<file path="src/rtl/fetch_prefetch_queue_pkg.sv">
// Shared types and constants for the instruction prefetch queue.
package fetch_prefetch_queue_pkg;

  localparam int FETCH_XLEN  = 32;
  localparam int INSTR_BYTES = 4;

  typedef struct packed {
    logic [FETCH_XLEN-1:0] pc;
    logic [31:0]           instr;
  } fetch_entry_t;

endpackage

</file>
<file path="src/rtl/fetchq_fifo.sv">
// Generic register-array FIFO with flush; the head is read straight from storage.
module fetchq_fifo #(
  parameter type T     = logic [31:0],
  parameter int  DEPTH = 4,
  parameter int  CW    = $clog2(DEPTH) + 1
) (
  input  logic          clk,
  input  logic          rst_n,
  input  logic          push,
  input  T              push_data,
  input  logic          pop,
  input  logic          flush,
  output T              head,
  output logic [CW-1:0] count
);

  localparam int PW = (DEPTH > 1) ? $clog2(DEPTH) : 1;

  T              mem [DEPTH];
  logic [PW-1:0] wr_ptr;
  logic [PW-1:0] rd_ptr;

  // Pointers wrap explicitly so DEPTH need not be a power of two.
  function automatic logic [PW-1:0] next_ptr(input logic [PW-1:0] p);
    return (p == PW'(DEPTH - 1)) ? '0 : p + PW'(1);
  endfunction

  always_ff @(posedge clk or negedge rst_n) begin
    if (!rst_n) begin
      wr_ptr <= '0;
      rd_ptr <= '0;
      count  <= '0;
      for (int i = 0; i < DEPTH; i++) mem[i] <= '0;
    end else if (flush) begin
      wr_ptr <= '0;
      rd_ptr <= '0;
      count  <= '0;
    end else begin
      if (push) begin
        mem[wr_ptr] <= push_data;
        wr_ptr      <= next_ptr(wr_ptr);
      end
      if (pop) rd_ptr <= next_ptr(rd_ptr);
      if (push && !pop) count <= count + CW'(1);
      else if (pop && !push) count <= count - CW'(1);
    end
  end

  assign head = mem[rd_ptr];

endmodule

</file>
<file path="src/rtl/fetch_prefetch_queue.sv">
// Sequential instruction prefetcher with redirect support feeding a valid/ready decode stream.
// Defining FETCHQ_PERF_EN adds saturating redirect / empty-stall / dropped-response counters.
module fetch_prefetch_queue
  import fetch_prefetch_queue_pkg::*;
#(
  parameter int              XLEN            = FETCH_XLEN,
  parameter int              DEPTH           = 4,
  parameter int              MAX_OUTSTANDING = 2,
  parameter logic [XLEN-1:0] RESET_PC        = '0
) (
  input  logic                    clk,
  input  logic                    rst_n,
  input  logic                    branch_taken,
  input  logic [XLEN-1:0]         branch_target,
  output logic                    mem_req_valid,
  output logic [XLEN-1:0]         mem_req_addr,
  input  logic                    mem_rsp_valid,
  input  logic [31:0]             mem_rsp_data,
  output logic                    out_valid,
  input  logic                    out_ready,
  output logic [XLEN-1:0]         out_pc,
  output logic [31:0]             out_instr,
  output logic [$clog2(DEPTH):0]  occupancy
`ifdef FETCHQ_PERF_EN
  ,
  output logic [31:0]             perf_redirects,
  output logic [31:0]             perf_empty_stall,
  output logic [31:0]             perf_dropped
`endif
);

  localparam int OCC_W = $clog2(DEPTH) + 1;
  localparam int OW    = $clog2(MAX_OUTSTANDING + 1);
  localparam int TW    = $clog2(MAX_OUTSTANDING) + 1;
  localparam int SW    = $clog2(DEPTH + MAX_OUTSTANDING + 1) + 1;

  logic            running;
  logic [XLEN-1:0] fetch_pc;
  logic [XLEN-1:0] target_aligned;
  logic [XLEN-1:0] tag_head;
  logic [OW-1:0]   outstanding;
  logic [OW-1:0]   drop_cnt;
  logic [TW-1:0]   tag_count;
  logic [SW-1:0]   committed;
  logic            credit_ok;
  logic            issue;
  logic            rsp_fire;
  logic            rsp_drop;
  logic            push;
  logic            pop;
  fetch_entry_t    push_entry;
  fetch_entry_t    head_entry;

  // Slots already spoken for: queued entries plus in-flight responses that will be kept.
  assign committed = SW'(occupancy) + SW'(outstanding) - SW'(drop_cnt);
  assign credit_ok = committed < SW'(DEPTH);

  assign issue         = running && !branch_taken && (outstanding < OW'(MAX_OUTSTANDING)) && credit_ok;
  assign mem_req_valid = issue;
  assign mem_req_addr  = fetch_pc;

  assign target_aligned = branch_target & ~XLEN'(3);

  assign rsp_fire = mem_rsp_valid && (outstanding != '0);
  assign rsp_drop = rsp_fire && (branch_taken || (drop_cnt != '0));
  assign push     = rsp_fire && !rsp_drop;

  assign out_valid = (occupancy != '0) && !branch_taken;
  assign pop       = out_valid && out_ready;

  assign push_entry.pc    = tag_head;
  assign push_entry.instr = mem_rsp_data;
  assign out_pc           = head_entry.pc;
  assign out_instr        = head_entry.instr;

  // A redirect turns every response still owed into one that must be thrown away.
  always_ff @(posedge clk or negedge rst_n) begin
    if (!rst_n) begin
      running     <= 1'b0;
      fetch_pc    <= RESET_PC;
      outstanding <= '0;
      drop_cnt    <= '0;
    end else begin
      running     <= 1'b1;
      outstanding <= outstanding + OW'(issue) - OW'(rsp_fire);
      if (branch_taken) begin
        fetch_pc <= target_aligned;
        drop_cnt <= outstanding - OW'(rsp_fire);
      end else begin
        if (issue) fetch_pc <= fetch_pc + XLEN'(INSTR_BYTES);
        if (rsp_drop) drop_cnt <= drop_cnt - OW'(1);
      end
    end
  end

  fetchq_fifo #(
    .T     (logic [XLEN-1:0]),
    .DEPTH (MAX_OUTSTANDING),
    .CW    (TW)
  ) u_tag_fifo (
    .clk       (clk),
    .rst_n     (rst_n),
    .push      (issue),
    .push_data (fetch_pc),
    .pop       (rsp_fire),
    .flush     (1'b0),
    .head      (tag_head),
    .count     (tag_count)
  );

  fetchq_fifo #(
    .T     (fetch_entry_t),
    .DEPTH (DEPTH),
    .CW    (OCC_W)
  ) u_entry_fifo (
    .clk       (clk),
    .rst_n     (rst_n),
    .push      (push),
    .push_data (push_entry),
    .pop       (pop),
    .flush     (branch_taken),
    .head      (head_entry),
    .count     (occupancy)
  );

  a_no_push_full: assert property (@(posedge clk) disable iff (!rst_n)
    !(push && (occupancy == OCC_W'(DEPTH))));

  a_tags_track: assert property (@(posedge clk) disable iff (!rst_n)
    32'(tag_count) == 32'(outstanding));

`ifdef FETCHQ_PERF_EN
  always_ff @(posedge clk or negedge rst_n) begin
    if (!rst_n) begin
      perf_redirects   <= '0;
      perf_empty_stall <= '0;
      perf_dropped     <= '0;
    end else begin
      if (branch_taken && (perf_redirects != '1)) perf_redirects <= perf_redirects + 32'd1;
      if (out_ready && !out_valid && (perf_empty_stall != '1))
        perf_empty_stall <= perf_empty_stall + 32'd1;
      if (rsp_drop && (perf_dropped != '1)) perf_dropped <= perf_dropped + 32'd1;
    end
  end
`endif

endmodule
</file>
<file path="config.mk">
export PLATFORM = ihp-sg13g2
export DESIGN_NAME = fetch_prefetch_queue
export DESIGN_NICKNAME = d
export VERILOG_FILES = /design/src/rtl/fetch_prefetch_queue_pkg.sv /design/src/rtl/fetchq_fifo.sv /design/src/rtl/fetch_prefetch_queue.sv
export SDC_FILE = /design/constraint.sdc
export NUM_CORES = 1
export LEC_CHECK = 0
export ABC_AREA = 1
export BUFFER_PORTS_ARGS = -buffer_cell sg13g2_buf_2
export CAP_MARGIN = 20
export CORE_MARGIN = 20
export CORE_UTILIZATION = 30
export DETAILED_ROUTE_END_ITERATION = 6
export SYNTH_ARGS = -nofsm -noshare
export SYNTH_HDL_FRONTEND = slang
export SYNTH_SLANG_ARGS = --single-unit
</file>
<file path="constraint.sdc">
create_clock -name clk -period 3.2 [get_ports clk]
set_input_delay 0.64 -clock clk [delete_from_list [all_inputs] [get_ports clk]]
set_output_delay 0.64 -clock clk [all_outputs]
set_load 0.05 [all_outputs]
</file>
==> results of run 1 <==
-- critical path, cell delays in order (launching register included) --
cell and delay [ns]:
dfrbpq_1 0.21, inv_1 0.08, nor3_2 0.18, nand4_1 0.22
nor3_2 0.17, nand4_1 0.27, nor3_2 0.23, nand4_1 0.20
nor3_2 0.16, nand3_1 0.23, nor3_2 0.16, nand3_1 0.20
inv_1 0.09, nand2b_2 0.07, xnor2_1 0.10, o21ai_1 0.10
-- Yosys cell counts --
library cell | count | share of area (%)
and2_1 | 2 | 0.062
nor3_2 | 6 | 0.34
mux2_1 | 150 | 9.4
a22oi_1 | 86 | 3.2
nand4_1 | 3 | 0.11
tielo | 1 | 0.025
nand2_1 | 293 | 7.3
and3_1 | 1 | 0.044
nor3_1 | 7 | 0.22
xnor2_1 | 16 | 0.80
nand3_1 | 25 | 0.78
dfrbpq_1 | 352 | 59
a21oi_1 | 201 | 6.3
nand3b_1 | 2 | 0.087
nand2b_1 | 6 | 0.19
a21o_1 | 1 | 0.044
nor2_1 | 79 | 2.0
nand2_2 | 3 | 0.11
nand2b_2 | 1 | 0.050
inv_1 | 83 | 1.6
tiehi | 1 | 0.025
buf_1 | 120 | 3.0
inv_2 | 1 | 0.025
o21ai_1 | 156 | 4.9
buf_8 | 1 | 0.081
xor2_1 | 1 | 0.050
-- area by class of cell --
class / instances / area [µm²] / share of cell area, %
multi-input cells: 1039 / 10430 / 30.75
repair buffers: 387 / 3179 / 9.366
inverters: 84 / 459.0 / 1.353
tie cells: 5 / 36.29 / 0.1069
flip-flops and latches: 352 / 17240 / 50.81
clock buffers: 57 / 2586 / 7.618
-- worst max-delay path by stage --
| stage | start | endpoint | slack [ns] | depth (start not counted) |
|---|---|---|---|---|
| final | mem_req_addr[5] | mem_req_addr[29] | 0.40 | 15 |
| after global routing | mem_req_addr[4] | mem_req_addr[31] | 0.09 | 16 |
| after CTS | mem_req_addr[4] | mem_req_addr[31] | 0.39 | 16 |
| after detailed placement | mem_req_addr[4] | mem_req_addr[31] | 0.41 | 16 |
| after global placement | mem_req_addr[4] | mem_req_addr[31] | 0.53 | 16 |
| after floorplan | mem_req_addr[5] | mem_req_addr[31] | 0.60 | 16 |
-- sequential cells by signal, summed over array words and instances, names as in the netlist --
name	cells
drop_cnt	2
mem_req_addr	30
outstanding	2
running	1
u_entry_fifo.count	3
u_entry_fifo.mem	248
u_entry_fifo.rd_ptr	2
u_entry_fifo.wr_ptr	2
u_tag_fifo.mem	60
u_tag_fifo.rd_ptr	1
u_tag_fifo.wr_ptr	1
-- cell families (layout without fill, tap and decap cells) --
| family | count (synthesis) | count (layout) |
|---|---|---|
| AOI/OAI and AO/OA | 444 | 444 |
| xor gates and xnor gates | 17 | 17 |
| buffers and inverters | 205 | 528 |
| DFF | 352 | 352 |
| muxes | 150 | 150 |
| other | 2 | 5 |
| and+or+nand+nor | 428 | 428 |
-- per-stage QoR --
stage               worst slack [ns]  cells  power [mW]  hold WS [ns]  utilization, %
CTS                           0.3872   1924       16.75        0.2879           35.69
global placement              0.5308   1867       12.73        0.2769           32.97
global route                 0.08539   1924       17.39        0.2968           35.69
finish                        0.3956   1924       16.65        0.2838           35.69
floorplan                     0.6020   1601       11.17        0.2676               -
detailed placement            0.4083   1867       12.84        0.2808           32.97
-- power groups by stage --
stage	sequential, mW	combinational (mW)	clock [mW]
3_5_place_dp	8.06	4.77	0
5_1_grt	8.10	5.18	4.11
6_report	8.02	4.72	3.91
2_1_floorplan	8.18	2.99	0
3_3_place_gp	8.03	4.70	0
4_1_cts	8.02	4.79	3.95
-- layer usage --
layer   track usage (%)  share of wire [%]  vias to the layer above
Metal4          0.01373                1.1                        4
Metal1                -                  -                     6370
Metal2            12.17                 45                     5775
Metal5                0              0.017                        -
Metal3            11.74                 54                      137
==> impl_metrics.ini, run 1 <==
[setup_path]
r2r_end = mem_req_addr[29]
path_max_fanout = 5
worst-setup-path-type = reg2reg
cp-start-kind = flop
reg2reg_from = mem_req_addr[5]
critPathCaptureType = flop
r2r_cells = 15
crit_arrival_ns = 2.94
r2r_slack_ns = 0.40
crit_required_ns = 3.34

[power]
powerDensity_nw_per_um2 = 490.5
sw_frac_of_total_pct = 30.28
vdd_ir_drop_max_mv = 31.27
p_clk_share_pct = 23.5
pwr-share-comb_pct = 28.3
p_sw_mw = 5.041
p_leak_nw = 4036
p_int_mw = 11.60
seqPwrFrac_pct = 48.2

[finish]
design_area_um2 = 33940
final_common_cell = dfrbpq_1
diodes = 0
nFillCells = 5898
drive_gt1_share_pct = 12.58
layout.nets = 1991
final_cell_mix = dfrbpq_1, nand2_1, buf_1, a21oi_1, buf_2
area_growth_pct = 16.84

[min_path]
whs_path_depth = 2
min_to = u_tag_fifo.mem[2]
hold_class = reg2reg
holdCritStartpoint = u_tag_fifo.mem[2]

[cts]
clock-sinks = 352
clk_pin_slew_worst_paths_ns = 0.02
cts_buffers = 53
cts_setup_buffers = 0
postCtsResizedCells = 0
clock_path_buffers = 3
htreeDepth = 3
cts_tree = done
cts-root-buf = buf_16
clkLatencyLatePin_ns = 0.27
cts_hold_buffers = 0

[die]
dieArea_um2 = 123300
initial_core_util_pct = 30.55
placementRows = 81
die_w_um = 351.2
die_h_um = 351.2
core_um2 = 95090
nWellTaps = 0
io_pins = 170

[sta]
drv_slew = 0
fmax_mhz = 356.6
finalSetupTns_ns = 0
period_share_pct = 87.64
drv_fanout = 0
finClkSkew_ns = 0.007431
max-slew-margin-rel_pct = 80.29
rsz0062_at_grt = false
finalSetupViolCount = 0
min_period_ns = 2.804
worst_pin_slew_ns = 0.4941
final_hold_viol_count = 0

[routing]
wl_metal4_um = 632
wire_per_inst_um = 29.94
wl_metal3_um = 31170
drcViolationCount = 0
totalWireLength_um = 57610
dr.pass1.iters = 5
vias = 12290
final_antenna_net_count = 0
wl_metal2_um = 25800
drt_iter0_markers = 513
viasPerCell = 6.386

[run]
drv_cap = 0

[synthesis]
synth_comb_area_leader = compound AO/OA/AOI/OAI gates
yosysSeqAreaShare_pct = 59.37
synth-simple-area-share_pct = 11.29
ys_types = 26
yosysWarningCount = 1
synth-compound-area-share_pct = 14.41
netlist_area_um2 = 29050
syn_avg_cell_area_um2 = 18.18
netlist_instances = 1598
muxShareOfSynthArea_pct = 9.371
synthXorXnorAreaFrac_pct = 0.8496
synth-seq-cells = 352

[placed_design]
dpl_cell_area_um2 = 31350
portBuffers = 163
place_congestion = 0.5349
dpl.hpwl_um = 44030

[global_route]
track_usage_pct = 5.988
grt_pass1_vias = 13320
grt_max_degree = 9
antenna_found_initial = 0
grt_pass1_wl_um = 88700
overflow = 0

[status]
status = finished, final reports clean
Note: power is estimated with default switching activity, not from simulation.
==> run 2, diff against run 1 <==
==> constraint.sdc (replaced) <==
create_clock -name clk -period 3.2 [get_ports clk]
set_input_delay 0.8 -clock clk [delete_from_list [all_inputs] [get_ports clk]]
set_output_delay 0.8 -clock clk [all_outputs]
set_load 0.05 [all_outputs]
==> impl_metrics.ini, run 2 (synthesis results as in run 1) <==
[run]
drv_cap = 0

[power]
vdd_ir_drop_max_mv = 5.573
p_leak_nw = 4030
p_total_mw = 16.65
powerDensity_nw_per_um2 = 490.8

[sta]
min_period_ns = 2.744
fmax_mhz = 364.5
final_hold_viol_count = 0
drv_slew = 0
worst_pin_slew_ns = 0.4823
max-slew-margin-rel_pct = 80.76
drv_fanout = 0
finalSetupViolCount = 0
finClkSkew_ns = 0.006235
rsz0062_at_grt = false
finalSetupTns_ns = 0
worst_hold_slack_ns = 0.2833
period_share_pct = 85.74

[setup_path]
worst-path-buf-inv = 0
worst-setup-path-type = reg2reg
cp_top_family = simple AND/OR/NAND/NOR gates
cp_common_cell = nor3_2
cp_slowest_stage_delay_ns = 0.27
cp-start-kind = flop
path_max_fanout = 5
crit_arrival_ns = 2.90
critPathCaptureType = flop
reg2reg_from = mem_req_addr[3]
cp_slowest_cell = nand4_1
startpoint = mem_req_addr[3]
path_cells = nand2_2, nor3_2, nand4_1, nor3_2, nand4_1, nor3_2, nand4_1, nor3_2, nand3_1, nor3_2, nand3_1, nor3_2, nand2_2, nand2_2, nand3_1, nand2_1
crit_required_ns = 3.35

[finish]
diodes = 0
final_common_cell = dfrbpq_1
top_register = u_entry_fifo.mem
instances_no_fill = 1923
final_cell_mix = dfrbpq_1, nand2_1, buf_1, a21oi_1, buf_2
layout.nets = 1990
drive_gt1_share_pct = 12.90
design_area_um2 = 33930
area_growth_pct = 16.80
largest_register_ffs = 248

[routing]
dr.pass1.iters = 4
viasPerCell = 6.337
wire_per_inst_um = 30.21
vias = 12190
final_antenna_net_count = 0
totalWireLength_um = 58090
drcViolationCount = 0
drt_iter0_markers = 415

[global_route]
track_usage_pct = 6.073
overflow = 0
grt_pass1_vias = 13210
grt_pass1_wl_um = 89620
grt_max_degree = 9
antenna_found_initial = 0

[placed_design]
dp.cells = 1866
place_congestion = 0.5361
dpl_cell_area_um2 = 31340
dpl.hpwl_um = 43970
portBuffers = 163

[cts]
cts_hold_buffers = 0
clock_path_buffers = 3
cts_tree = done
cts_buffers = 53
cts_setup_buffers = 0
postCtsResizedCells = 0
htreeDepth = 3
clkLatencyLatePin_ns = 0.28
cts-root-buf = buf_16
clock-sinks = 352
clk_pin_slew_worst_paths_ns = 0.02

[min_path]
holdCritStartpoint = u_tag_fifo.mem[27]
hold_class = reg2reg

[die]
core_um2 = 95090
die_w_um = 351.2
die_h_um = 351.2
dieArea_um2 = 123300
placementRows = 81
nWellTaps = 0
io_pins = 170
initial_core_util_pct = 30.55

[status]
status = finished, final reports clean
run 2: power breakdown:
part	total (mW)	internal, mW	switching (mW)
clock network	3.90	2.59	1.31
registers	8.03	7.56	0.468
logic	4.72	1.46	3.27
run 2: final timing paths:
check | to | slack, ns | cells after the start
worst max register to register | mem_req_addr[31] | 0.46 | 16
worst min-delay path | u_tag_fifo.mem[27] | 0.28 | 2
max in group asynchronous | u_entry_fifo.mem[147] | 1.47 | 5
min in group asynchronous | u_tag_fifo.mem[57] | 0.99 | 2
worst min register to register | u_tag_fifo.mem[27] | 0.28 | 2
worst max-delay path | mem_req_addr[31] | 0.46 | 16
run 2: layer usage:
| layer | track usage, % | vias to the layer above | share of wire, % | wire length [µm] |
|---|---|---|---|---|
| Metal4 | 0 | 0 | 0.64 | 370 |
| Metal2 | 12.42 | 5705 | 45 | 26400 |
| Metal5 | 0 | - | 0 | 0 |
| Metal3 | 11.85 | 105 | 54 | 31310 |
| Metal1 | - | 6376 | - | - |
run 2: layout make-up:
class	count	area, µm²
Multi-Input combinational cell	1039	10430
Inverter	84	459.0
Sequential cell	352	17240
Clock buffer	57	2586
Tie cell	5	36.29
Timing Repair Buffer	386	3168
Fill cell	5936	61160
run 2: per-stage QoR:
stage	utilization, %	setup WS [ns]
after floorplan	-	0.6020
after global placement	32.96	0.5051
after detailed placement	32.96	0.4664
after CTS	35.68	0.4614
after global routing	35.68	0.07129
final	35.68	0.4564
run 2: worst register-to-register path: cells and delay by family, from the launching register on:
kind	cells	stage delay [ns]
simple gates	16	2.40
flops	1	0.21
==> run 3, diff against run 2 <==
- clock period: 3.2 -> 2.3 ns (I/O delays scaled with it)
==> impl_metrics.ini, run 3 (synthesis results as in run 1) <==
[status]
status = complete, but fails checks
failed_checks = setup timing

[die]
initial_core_util_pct = 30.55
core_um2 = 95090
io_pins = 170
die_w_um = 351.2
placementRows = 81
nWellTaps = 0
die_h_um = 351.2
dieArea_um2 = 123300

[sta]
worst_pin_slew_ns = 0.3018
max-slew-margin-rel_pct = 87.96
worst_hold_slack_ns = 0.2850
setup_slack_ns = -0.02523
rsz0062_at_grt = true
finalSetupViolCount = 2
drv_slew = 0
final_hold_viol_count = 0
period_share_pct = 101.1
min_period_ns = 2.325
drv_fanout = 0
fmax_mhz = 430.1
finalSetupTns_ns = -0.03026
finClkSkew_ns = 0.007831

[setup_path]
path_max_fanout = 4
r2r_cells = 18
cp-start-kind = flop
critPathCaptureType = flop
worst-setup-path-type = reg2reg
crit_arrival_ns = 2.47
startpoint = mem_req_addr[3]
reg2reg_from = mem_req_addr[3]
crit_required_ns = 2.44

[global_route]
antenna_found_initial = 0
grt_max_degree = 9
track_usage_pct = 6.147
grt_pass1_vias = 13440
grt_pass1_wl_um = 90690
overflow = 0

[power]
seqPwrFrac_pct = 47.9
p_clk_share_pct = 23.3
vdd_ir_drop_max_mv = 14.54
p_int_mw = 16.23
pwr-share-comb_pct = 28.8
powerDensity_nw_per_um2 = 676.2
p_sw_mw = 7.082
sw_frac_of_total_pct = 30.37
p_leak_nw = 3992

[run]
drv_cap = 0

[min_path]
whs_path_depth = 2
hold_class = reg2reg
holdCritStartpoint = u_tag_fifo.mem[16]

[finish]
drive_gt1_share_pct = 15.20
final_cell_mix = dfrbpq_1, nand2_1, buf_1, buf_2, a21oi_1
diodes = 0
layout.nets = 2041
largest_register_ffs = 248
fin_util_pct = 36.27
nFillCells = 5959
final_common_cell = dfrbpq_1
area_growth_pct = 18.72
top_register = u_entry_fifo.mem

[cts]
cts_buffers = 53
clock_path_buffers = 3
clkLatencyLatePin_ns = 0.28
cts_tree = done
htreeDepth = 3
clk_pin_slew_worst_paths_ns = 0.02
clock-sinks = 352
cts_hold_buffers = 0
cts-root-buf = buf_16

[routing]
final_antenna_net_count = 0
totalWireLength_um = 59100
drcViolationCount = 0
vias = 12470
wire_per_inst_um = 29.94
dr.pass1.iters = 4
viasPerCell = 6.319
drt_iter0_markers = 465

[placed_design]
dp_slack_ns = -0.008373
place_congestion = 0.5424
portBuffers = 163
dpl.hpwl_um = 45020
[run 3: what timing repair did]
item | CTS | global route
setup endpoints to repair | 10 | 19
resized for setup | 1 | 12
setup buffers | 4 | 14
pin swaps | 3 | 8
[run 3: worst paths after layout]
path                       slack, ns                  to
hold reg to reg                 0.29  u_tag_fifo.mem[16]
setup / recovery               -0.03    mem_req_addr[24]
max in group asynchronous       1.03  u_tag_fifo.mem[60]
hold / removal                  0.29  u_tag_fifo.mem[16]
min in group asynchronous       0.53    mem_req_addr[13]
setup reg to reg               -0.03    mem_req_addr[24]
[run 3: stage by stage]
step / power [mW] / cells / instance area (µm²)
after floorplan: 15.55 / 1601 / 29080
after global placement: 17.80 / 1898 / 31730
after detailed placement: 17.96 / 1899 / 31730
after CTS: 23.41 / 1960 / 34350
after global routing: 24.37 / 1974 / 34480
final: 23.32 / 1974 / 34480
[run 3: final cells by class]
type | count | area (µm²) | area share, %
Tie cell | 5 | 36.29 | 0.1052
Inverter | 84 | 466.3 | 1.352
Timing Repair Buffer | 437 | 3703 | 10.74
Sequential cell | 352 | 17250 | 50.03
Multi-Input combinational cell | 1039 | 10440 | 30.28
Clock buffer | 57 | 2586 | 7.498
[run 3: metal layers]
metal / track usage [%] / wire, µm / vias up
Metal5: 0 / 0 / -
Metal3: 11.85 / 31340 / 134
Metal4: 0.01716 / 536 / 0
Metal2: 12.74 / 27220 / 5868
Metal1: - / - / 6471
[run 3: power groups by stage]
stage / combinational, mW / sequential (mW) / clock (mW)
6_report: 6.72 / 11.2 / 5.43
5_1_grt: 7.36 / 11.3 / 5.71
4_1_cts: 6.76 / 11.2 / 5.47
3_5_place_dp: 6.72 / 11.2 / 0
3_3_place_gp: 6.61 / 11.2 / 0
2_1_floorplan: 4.15 / 11.4 / 0
[run 3: critical path, stage by stage (launching register included)]
cell,delay (ns)
dfrbpq_2,0.19
nand2_2,0.08
nor3_2,0.09
nand4_1,0.18
nor3_2,0.17
nand4_1,0.17
nor3_2,0.17
nand4_1,0.18
nor3_2,0.11
nand3_1,0.15
buf_1,0.12
buf_1,0.07
buf_1,0.06
buf_1,0.06
buf_1,0.06
buf_2,0.08
o21ai_1,0.09
nand2b_1,0.08
o21ai_1,0.08
